[src/rtl/isa_pkg.sv]
// Shared ISA definitions: type encoding, opcode constants, field layout and the word packer.
package isa_pkg;

  // Field widths of the 32-bit instruction word.
  localparam int unsigned WordW   = 32;
  localparam int unsigned OpW     = 5;
  localparam int unsigned RegW    = 5;
  localparam int unsigned ShamtW  = 5;
  localparam int unsigned AluopW  = 5;
  localparam int unsigned ImmW    = 17;
  localparam int unsigned TargetW = 27;
  localparam int unsigned ErrW    = 8;

  // LSB position of each field inside the word; the decoder slices with the same numbers.
  localparam int unsigned OpLsb     = 27;
  localparam int unsigned RdLsb     = 22;
  localparam int unsigned RsLsb     = 17;
  localparam int unsigned RtLsb     = 12;
  localparam int unsigned ShamtLsb  = 7;
  localparam int unsigned AluopLsb  = 2;
  localparam int unsigned ImmLsb    = 0;
  localparam int unsigned TargetLsb = 0;

  // Instruction type classes as carried on in_type.
  typedef enum logic [1:0] {
    TypeR   = 2'b00,
    TypeI   = 2'b01,
    TypeJi  = 2'b10,
    TypeJii = 2'b11
  } instr_type_e;

  // Opcode constants, grouped by the class they belong to.
  localparam logic [OpW-1:0] OpAlu  = 5'b00000;  // R class
  localparam logic [OpW-1:0] OpAddi = 5'b00101;  // I class
  localparam logic [OpW-1:0] OpI07  = 5'b00111;
  localparam logic [OpW-1:0] OpI08  = 5'b01000;
  localparam logic [OpW-1:0] OpI02  = 5'b00010;
  localparam logic [OpW-1:0] OpI06  = 5'b00110;
  localparam logic [OpW-1:0] OpJ01  = 5'b00001;  // JI class
  localparam logic [OpW-1:0] OpJ03  = 5'b00011;
  localparam logic [OpW-1:0] OpJ16  = 5'b10110;
  localparam logic [OpW-1:0] OpJ15  = 5'b10101;
  localparam logic [OpW-1:0] OpJr04 = 5'b00100;  // JII class

  // Encoder control states.
  typedef enum logic [0:0] {
    StRun  = 1'b0,
    StFull = 1'b1
  } enc_state_e;

  // Field-level view of one incoming instruction.
  typedef struct packed {
    instr_type_e         ty;
    logic [OpW-1:0]      opcode;
    logic [RegW-1:0]     rd;
    logic [RegW-1:0]     rs;
    logic [RegW-1:0]     rt;
    logic [ShamtW-1:0]   shamt;
    logic [AluopW-1:0]   aluop;
    logic [ImmW-1:0]     imm;
    logic [TargetW-1:0]  target;
  } instr_fields_t;

  // Pack the fields of one instruction into its 32-bit word according to its type.
  function automatic logic [WordW-1:0] pack_word(instr_fields_t f);
    logic [WordW-1:0] w;
    w = '0;
    unique case (f.ty)
      TypeR:   w = {f.opcode, f.rd, f.rs, f.rt, f.shamt, f.aluop, 2'b00};
      TypeI:   w = {f.opcode, f.rd, f.rs, f.imm};
      TypeJi:  w = {f.opcode, f.target};
      TypeJii: w = {f.opcode, f.rd, 22'b0};
      default: w = '0;
    endcase
    return w;
  endfunction

endpackage

[src/rtl/instr_class_check.sv]
// Combinational legality check: is this opcode a member of the declared type class?
module instr_class_check
  import isa_pkg::*;
(
  input  logic [1:0]     instr_type,
  input  logic [OpW-1:0] opcode,
  output logic           ok
);

  instr_type_e ty;
  assign ty = instr_type_e'(instr_type);

  // Each defined opcode belongs to exactly one class; undefined opcodes are never ok.
  always_comb begin
    ok = 1'b0;
    unique case (opcode)
      OpAlu:                               ok = (ty == TypeR);
      OpAddi, OpI07, OpI08, OpI02, OpI06:  ok = (ty == TypeI);
      OpJ01, OpJ03, OpJ16, OpJ15:          ok = (ty == TypeJi);
      OpJr04:                              ok = (ty == TypeJii);
      default:                             ok = 1'b0;
    endcase
  end

endmodule

[src/rtl/instr_encoder.sv]
// Streaming instruction encoder: checks, packs and addresses instructions for the imem write port.
module instr_encoder
  import isa_pkg::*;
#(
  parameter int unsigned DEPTH  = 4096,
  parameter int unsigned ADDR_W = 12,
  parameter bit          WRAP   = 1'b0
) (
  input  logic                clock,
  input  logic                reset_n,
  input  logic                clear,
  input  logic                in_valid,
  output logic                in_ready,
  input  logic [1:0]          in_type,
  input  logic [OpW-1:0]      in_opcode,
  input  logic [RegW-1:0]     in_rd,
  input  logic [RegW-1:0]     in_rs,
  input  logic [RegW-1:0]     in_rt,
  input  logic [ShamtW-1:0]   in_shamt,
  input  logic [AluopW-1:0]   in_aluop,
  input  logic [ImmW-1:0]     in_imm,
  input  logic [TargetW-1:0]  in_target,
  output logic                out_valid,
  input  logic                out_ready,
  output logic [WordW-1:0]    out_word,
  output logic [ADDR_W-1:0]   out_addr,
  output logic                err_pulse,
  output logic [ErrW-1:0]     err_count,
  output logic                full
);

  localparam logic [ADDR_W-1:0] LastAddr = ADDR_W'(DEPTH - 1);

  enc_state_e          state_q;
  logic [ADDR_W-1:0]   addr_q;
  logic                out_valid_q;
  logic [WordW-1:0]    out_word_q;
  logic [ADDR_W-1:0]   out_addr_q;
  logic                err_pulse_q;
  logic [ErrW-1:0]     err_count_q;

  instr_fields_t       fields;
  logic [WordW-1:0]    packed_word;
  logic                class_ok;
  logic                handshake;
  logic                accept;
  logic                reject;

  // Gather the input fields and pack them into a word.
  always_comb begin
    fields        = '0;
    fields.ty     = instr_type_e'(in_type);
    fields.opcode = in_opcode;
    fields.rd     = in_rd;
    fields.rs     = in_rs;
    fields.rt     = in_rt;
    fields.shamt  = in_shamt;
    fields.aluop  = in_aluop;
    fields.imm    = in_imm;
    fields.target = in_target;
    packed_word   = pack_word(fields);
  end

  instr_class_check u_class_check (
    .instr_type (in_type),
    .opcode     (in_opcode),
    .ok         (class_ok)
  );

  // Ready only while running, the output slot is free or draining, and no restart is pending.
  assign in_ready  = (!out_valid_q || out_ready) && (state_q == StRun) && !clear && reset_n;
  assign handshake = in_valid && in_ready;
  assign accept    = handshake && class_ok;
  assign reject    = handshake && !class_ok;

  // Control FSM and address counter; clear restarts at address 0 and leaves FULL.
  always_ff @(posedge clock) begin
    if (!reset_n) begin
      state_q <= StRun;
      addr_q  <= '0;
    end else if (clear) begin
      state_q <= StRun;
      addr_q  <= '0;
    end else if (accept) begin
      if (addr_q == LastAddr) begin
        addr_q <= '0;
        if (!WRAP) begin
          state_q <= StFull;
        end
      end else begin
        addr_q <= addr_q + ADDR_W'(1);
      end
    end
  end

  // Output register: load on accept, otherwise drop valid once the consumer takes the word.
  always_ff @(posedge clock) begin
    if (!reset_n) begin
      out_valid_q <= 1'b0;
      out_word_q  <= '0;
      out_addr_q  <= '0;
    end else if (accept) begin
      out_valid_q <= 1'b1;
      out_word_q  <= packed_word;
      out_addr_q  <= addr_q;
    end else if (out_ready) begin
      out_valid_q <= 1'b0;
    end
  end

  // Reject reporting: one-cycle pulse and a saturating count that survives clear.
  always_ff @(posedge clock) begin
    if (!reset_n) begin
      err_pulse_q <= 1'b0;
      err_count_q <= '0;
    end else begin
      err_pulse_q <= reject;
      if (reject && (err_count_q != '1)) begin
        err_count_q <= err_count_q + ErrW'(1);
      end
    end
  end

  assign out_valid = out_valid_q;
  assign out_word  = out_word_q;
  assign out_addr  = out_addr_q;
  assign err_pulse = err_pulse_q;
  assign err_count = err_count_q;
  assign full      = (state_q == StFull);

endmodule

[config.mk]
export PLATFORM = ihp-sg13g2
export DESIGN_NAME = instr_encoder
export DESIGN_NICKNAME = d
export VERILOG_FILES = /design/src/rtl/isa_pkg.sv /design/src/rtl/instr_class_check.sv /design/src/rtl/instr_encoder.sv
export SDC_FILE = /design/constraint.sdc
export NUM_CORES = 1
export LEC_CHECK = 0
export CAP_MARGIN = 30
export CORE_ASPECT_RATIO = 2
export CORE_MARGIN = 22
export CORE_UTILIZATION = 55
export DETAILED_ROUTE_END_ITERATION = 7
export DONT_BUFFER_PORTS = 1
export PLACE_DENSITY = 0.81
export SLEW_MARGIN = 20
export SYNTH_ARGS = -nofsm -noshare
export SYNTH_HDL_FRONTEND = slang
export SYNTH_SLANG_ARGS = --single-unit
[constraint.sdc]
create_clock -name clock -period 1.2 [get_ports clock]
set_input_delay 0 -clock clock [delete_from_list [all_inputs] [get_ports clock]]
set_output_delay 0 -clock clock [all_outputs]
set_load 0.05 [all_outputs]
==> key figures, run 1 <==
Outcome
  – Status: complete, but fails checks
  – Failing checks: max-fanout violations, negative setup slack

Synthesis
  – Cell with the most instances after synthesis: dfrbpq_1
  – Top cell type's share of synthesized area: 0.517
  – Mapped Area: 0.00635 mm²
  – Post-synth top cells: 67 x dfrbpq_1, 50 x nand2_1, 45 x nor2_1
  – Yosys warnings: 1
  – Sequential area share after synthesis: 0.517
  – Ys flop type: dfrbpq_1
  – Syn Inst Count: 382
  – Area leader, netlist: dfrbpq_1
  – Syn_area_per_cell: 16.6 µm²
  – Top cells by area, synth: dfrbpq_1 52%, mux2_1 7.7%, nand2_1 5.7%
  – Synth cell types: 30
  – Seq cells post-synth: 67

Routing
  – Final wirelength: 18900 µm
  – Number of remaining DRC errors: 0
  – Pre-antenna DRT Iters: 4
  – WL/cell: 31.5 µm
  – Initial DRC Count: 343
  – Metal3 Routed Length: 7240 µm
  – DRT antenna net count: 0
  – Vias per cell: 6.09
  – Routed vias: 3662
  – Wire length on Metal2: 10200 µm
  – Top layer reached by signal wires: Metal5
  – Metal4 routed wirelength: 1490 µm

Power and ir drop
  – Sw Ratio: 0.164
  – Max VDD drop: 0.00594 V
  – P_sw: 1.05 mW
  – Comb power frac: 0.066
  – Clock Power Share: 0.447
  – Internal power component: 5.33 mW
  – Seq pwr share: 0.487
  – Power density over cell area: 674 mW/mm²
  – Leakage: 217 nW

CTS
  – CTS tree: done
  – Worst skew pair latency: 0.29 ns
  – Clk sinks: 67
  – CTS clk-pin slew, worst paths: 0.03 ns
  – H-tree depth: 4
  – Clock root cell: buf_8
  – Clock buffer count from CTS: 17
  – Clock buffer depth: 2

STA
  – Crit path time final: 1.28 ns
  – Fmax: 783 MHz
  – Post-route setup slack: -0.0777 ns
  – Worst-Margin Slew: 0.293 ns
  – Ratio of final minimum period to clock period: 1.06
  – Final Max Slew Viols: 0
  – RSZ-0062 raised after global routing: yes
  – Final count of hold timing violations: 0
  – Max-fanout violation count: 1
  – Setup Skew: 0.00656 ns
  – Slew HR: 0.883
  – Final setup vio count: 29

Critical path
  – Crit path launch: out_valid
  – WP data arrival: 1.44 ns
  – Bufs and invs on worst path: 3
  – CP required: 1.36 ns
  – CP Capture Type: flip-flop
  – CP max FO: 4
  – Delay-heaviest family, CP: simple AND/OR/NAND/NOR gates
  – Critical path class: reg2reg
  – Worst flop-to-flop path startpoint: out_valid
  – Slowest-stage cell, CP: or4_1
  – Critical path, cell by cell: nand2b_1 -> nand3_1 -> buf_4 -> or4_1 -> buf_2 -> buf_2 -> a221oi_1 -> nor3_2
  – Crit path largest cell delay: 0.24 ns
  – Startpoint types: flip-flop
  – Cell mode on critical path: buf_2

Global routing
  – Largest net degree at the start of global routing: 22
  – Total GRT Usage: 0.107
  – Initial antenna violation count: 0
  – Grt ovf: 0
  – Vias in the first global route: 3461
  – Wire length of the first global-routing pass: 26100 µm

Hold path
  – Hold Startpoint: in_imm[4]
  – HP Class: in2reg

Placed design
  – Port buffer count: 0
  – Placed cell count: 487
  – Hpwl dp: 12500 µm
  – RePlAce Congestion: 0.591
  – Pre-CTS WS: -0.103 ns

Floorplan
  – Initial Util: 0.554
  – FP Rows: 40
  – Die Wd: 120 µm
  – Die area: 0.0235 mm²
  – Chip Height: 196 µm
  – Core area: 0.0115 mm²
  – # IOs: 137
  – N_taps: 0

Cells and area
  – Final nets: 669
  – Area growth syn-to-layout: 48.8%
  – Layout Cells excl Fill: 601
  – Fraction of layout cells with a size suffix above 1: 0.110
  – Ant. Diodes: 0

Run
  – Max cap viols: 0
## flip-flops by register name, indices dropped and copies added (netlist names)
signal	flops
out_word	32
full	1
addr_q	12
out_addr	12
err_pulse	1
out_valid	1
err_count	8
## cells in the final DEF (no fill, tap or decap), drive strengths merged
master	synthesis	routed
or4	1	1
nor3	30	30
buf	26	98
nand2b	7	7
nor2b	5	5
and4	3	3
nand2	50	50
dfrbpq	67	67
nand3b	1	1
mux2	27	27
a22oi	1	1
and2	6	6
nor4	2	2
or3	4	4
and3	2	2
tiehi	1	67
a21o	3	3
xnor2	1	1
nor2	45	45
nand4	8	8
inv	17	30
a21oi	31	31
or2	2	2
nand3	8	8
a221oi	24	24
o21ai	10	10
dlygate4sd3	0	68
## worst register-to-register path, stage by stage, from the launching register on
cell and delay [ns]:
dfrbpq_2 0.18, nand2b_1 0.06, nand3_1 0.10, buf_4 0.11
or4_1 0.24, buf_2 0.13, buf_2 0.10, a221oi_1 0.16
nor3_2 0.08
## power groups by stage
stage | Combinational, mW | Clock (mW) | Sequential, mW
2_1_floorplan | 0.161 | 0 | 3.14
6_report | 0.418 | 2.85 | 3.11
3_3_place_gp | 0.213 | 0 | 3.13
4_1_cts | 0.381 | 2.87 | 3.11
3_5_place_dp | 0.220 | 0 | 3.13
5_1_grt | 0.441 | 2.96 | 3.11
## per-stage QoR
stage	hold WS (ns)	total power [mW]	area [µm²]	setup TNS, ns	utilization
4_1_cts	0.000695	6.36	9280	0	0.809
3_5_place_dp	0.0982	3.35	7190	-2.13	0.627
6_report	0.0219	6.38	9450	-0.534	0.825
2_1_floorplan	0.0846	3.30	6870	-0.212	-
5_1_grt	0.0144	6.51	9450	-2.31	0.825
3_3_place_gp	0.0935	3.34	7190	-0.0153	0.627
## what timing repair did
action                                 CTS  global route
setup buffers                            7             7
pin swaps                                5            14
setup endpoints to repair               54            61
gates resized for setup                 15            21
hold buffers                            68             0
endpoints found under the hold margin   42             0
## kinds of logic (layout without fill, tap and decap cells)
logic type             count (synthesis)  after routing  synth area share
AND/OR/NAND/NOR                      174            174             0.234
multiplexers                          27             27            0.0771
buffers and inverters                 43            196            0.0480
other                                  1             67           0.00114
AO/OA/AOI/OAI                         69             69             0.121
flip-flops                            67             67             0.517
XOR/XNOR                               1              1           0.00228
## final timing paths
path	to	slack, ns	depth (start not counted)
setup / recovery	out_word[16]	-0.08	8
hold reg to reg	out_addr[5]	0.30	2
hold / removal	out_word[4]	0.02	3
setup reg to reg	out_word[16]	-0.08	8
## area by class of cell
type,instances,area [µm²]
inverter,17,92.5
clock buffer,19,764
clock inverter,13,70.8
sequential,67,3290
timing repair buffer,147,1910
tie,67,486
multi-input combinational,271,2840
fill,378,2010
## layer usage
metal   vias to the layer above  track usage
Metal1                     1761            -
Metal4                        3       0.0122
Metal3                      178        0.138
Metal2                     1720        0.297
Metal5                        -            0
Power figures use the tool's default switching activity.
==> run 2, diff against run 1 <==
--- a/config.mk
+++ b/config.mk
@@ -7,12 +7,11 @@
 export LEC_CHECK = 0
 export CAP_MARGIN = 30
 export CORE_ASPECT_RATIO = 2
-export CORE_MARGIN = 22
+export CORE_MARGIN = 24
 export CORE_UTILIZATION = 55
 export DETAILED_ROUTE_END_ITERATION = 7
 export DONT_BUFFER_PORTS = 1
-export PLACE_DENSITY = 0.81
-export SLEW_MARGIN = 20
+export PLACE_DENSITY = 0.78
 export SYNTH_ARGS = -nofsm -noshare
 export SYNTH_HDL_FRONTEND = slang
 export SYNTH_SLANG_ARGS = --single-unit
==> constraint.sdc (replaced) <==
create_clock -name clock -period 1.4 [get_ports clock]
set_input_delay 0 -clock clock [delete_from_list [all_inputs] [get_ports clock]]
set_output_delay 0 -clock clock [all_outputs]
set_load 0.05 [all_outputs]
==> run 2 against run 1 <==
  * The flow finishes with violations (max-fanout violations)
  * Sequential power fell by 14%
  * Cell count fell by 3.2%
  * Combinational power fell by 14%
  * Clock skew fell by 0.00072 ns
  * Via count fell by 2.5%
  * Global-route usage fell by 0.31 points
==> key figures, run 2 (synthesis results as in run 1) <==
Critical path
  – CP Capture Type: flip-flop
  – Startpoint types: flip-flop
  – Critical path class: reg2reg
  – Worst reg-to-reg path cell count: 7 (-1)
  – Critical R2R Capture: out_word[17]
  – Worst flop-to-flop path startpoint: out_valid
  – CP required: 1.56 ns (+0.20 ns)
  – WP data arrival: 1.50 ns (+0.06 ns)
  – CP max FO: 8 (+4)
  – Reg2Reg Setup Slack: 0.06 ns (+0.14 ns)

CTS
  – Clock buffer depth: 2 (unchanged)
  – Clock root cell: buf_8
  – Clk sinks: 67 (unchanged)
  – Clock buffer count from CTS: 17 (unchanged)
  – CTS clk-pin slew, worst paths: 0.03 ns (about the same)
  – CTS tree: done
  – H-tree depth: 4 (unchanged)
  – Worst skew pair latency: 0.29 ns (about the same)

Floorplan
  – Core area: 0.0112 mm² (-2.5%)
  – Die area: 0.0248 mm² (+5.4%)
  – Die Wd: 124 µm (+3.3%)
  – Chip Height: 200 µm (+2.0%)
  – FP Rows: 39 (-2.5%)
  – Initial Util: 0.568 (+0.0142)
  – N_taps: 0 (unchanged)
  – # IOs: 137 (unchanged)

STA
  – Post-route setup slack: 0.0628 ns (+0.141 ns)
  – Crit path time final: 1.34 ns (+0.0594 ns)
  – Max-fanout violation count: 1 (unchanged)
  – Fmax: 748 MHz (-4.4%)
  – Final Max Slew Viols: 0 (unchanged)
  – Setup_tns: 0 ns (+0.534 ns)
  – Final count of hold timing violations: 0 (unchanged)
  – Worst-Margin Slew: 0.312 ns (+0.0196 ns)
  – Setup Skew: 0.00585 ns (-0.000716 ns)
  – Ratio of final minimum period to clock period: 0.955 (-0.110)
  – Final setup vio count: 0 (-100%)
  – Slew HR: 0.875 (-0.00782)

Routing
  – Pre-antenna DRT Iters: 4 (unchanged)
  – Initial DRC Count: 257 (-25%)
  – WL/cell: 32.2 µm (+2.3%)
  – Final wirelength: 18700 µm (-0.94%)
  – Metal3 Routed Length: 7550 µm (+4.3%)
  – Routed vias: 3571 (-2.5%)
  – Metal4 routed wirelength: 1250 µm (-16%)
  – Wire length on Metal2: 9940 µm (-2.3%)
  – Vias per cell: 6.14 (+0.70%)
  – DRT antenna net count: 0 (unchanged)
  – Number of remaining DRC errors: 0 (unchanged)

Global routing
  – Vias in the first global route: 3460 (-0.029%)
  – Wire length of the first global-routing pass: 27100 µm (+3.9%)
  – Initial antenna violation count: 0 (unchanged)
  – Largest net degree at the start of global routing: 22 (unchanged)
  – Total GRT Usage: 0.104 (-0.00307)
  – Grt ovf: 0 (unchanged)

Power and ir drop
  – Clock Power Share: 0.447 (about the same)
  – Sw Ratio: 0.165 (+0.00111)
  – Internal power component: 4.56 mW (-15%)
  – Max VDD drop: 0.00826 V (+39%)
  – Leakage: 213 nW (-1.9%)
  – Power density over cell area: 596 mW/mm² (-12%)
  – Seq pwr share: 0.487 (about the same)
  – P_sw: 901 µW (-14%)
  – Comb power frac: 0.066 (about the same)
  – Overall power: 5.46 mW (-14%)

Cells and area
  – Layout Utilization: 0.820 (-0.00482)
  – Ant. Diodes: 0 (unchanged)
  – Most frequent cells in the layout: 74 x dlygate4sd3_1, 67 x dfrbpq_1, 67 x tiehi
  – Commonest non-fill, non-tap cell in the layout: dlygate4sd3_1
  – Flip-flop count of the largest register after layout: 32 (unchanged)
  – Layout Cells excl Fill: 582 (-3.2%)
  – Area growth syn-to-layout: 44.2%
  – Final nets: 652 (-2.5%)
  – Fraction of layout cells with a size suffix above 1: 0.0687 (-0.0411)

Placed design
  – Placed cell count: 475 (-2.5%)
  – RePlAce Congestion: 0.618 (+4.6%)
  – Hpwl dp: 12300 µm (-1.2%)
  – Port buffer count: 0 (unchanged)
  – Pre-CTS WS: 0.0603 ns (+0.164 ns)

Outcome
  – Status: complete, but fails checks
  – Failing checks: max-fanout violations

Hold path
  – HP Class: in2reg
  – Hold path endpoint: out_word[1]
  – Hold Path Stages: 3 (unchanged)
  – Hold Startpoint: in_type[0]

Run
  – Max cap viols: 0 (unchanged)
[run 2: cell types whose count changed in the layout (fill, tap and decap cells not counted), moves of 2 or more]
cell	previous run	this run
buf_8	11	4
dfrbpq_2	4	0
nor3_1	25	28
nand2_1	46	50
nor3_2	5	2
buf_4	6	1
dfrbpq_1	63	67
nor2_2	2	0
dlygate4sd3_1	68	74
buf_1	54	41
nand2_2	4	0
nor2_1	43	45
[run 2: worst max-delay path, stage by stage, from the launching register on]
cell and delay, ns:
dfrbpq_1 0.18, nand2b_1 0.07, nand3_1 0.17, or4_1 0.26
buf_4 0.11, buf_1 0.11, a221oi_1 0.19, nor3_1 0.11
[run 2: area by class of cell]
cell class	count	area (µm²)
repair buffers	130	1690
clock inverters	13	70.8
inverters	17	92.5
fillers	374	2020
tie cells	67	486
flip-flops and latches	67	3280
clock buffers	17	749
multi-input cells	271	2790
[run 2: power groups by stage]
stage                     Sequential [mW]  Combinational (mW)  Clock [mW]
after floorplan                      2.69               0.137           0
after global placement               2.68               0.180           0
after detailed placement             2.68               0.183           0
after CTS                            2.66               0.326        2.45
after global routing                 2.66               0.380        2.55
final                                2.66               0.358        2.44
[run 2: routing by layer]
metal	vias up	GRT usage	part of all wire
Metal4	0	0.00798	0.067
Metal1	1726	-	-
Metal5	-	0	0
Metal3	169	0.140	0.40
Metal2	1676	0.287	0.53
[run 2: timing repair]
action	CTS	global route
endpoints found under the hold margin	39	0
endpoints found under the setup margin	0	38
hold buffers	74	0
resized for setup	0	10
setup buffers	0	3
[run 2: metrics by stage]
stage               hold WS [ns]  instance area (µm²)
floorplan                 0.0846                 6830
global placement          0.0943                 7050
detailed placement        0.0946                 7050
CTS                      0.00616                 9080
global route             0.00494                 9160
finish                    0.0262                 9160
[run 2: how the worst max path moves through the flow]
stage	from	to	depth (start not counted)
2_1_floorplan	err_count[0]	err_count[3]	6
3_3_place_gp	full	out_word[8]	7
3_5_place_dp	full	out_word[17]	8
4_1_cts	full	out_valid	7
5_1_grt	out_valid	err_count[3]	8
6_report	out_valid	out_word[17]	7
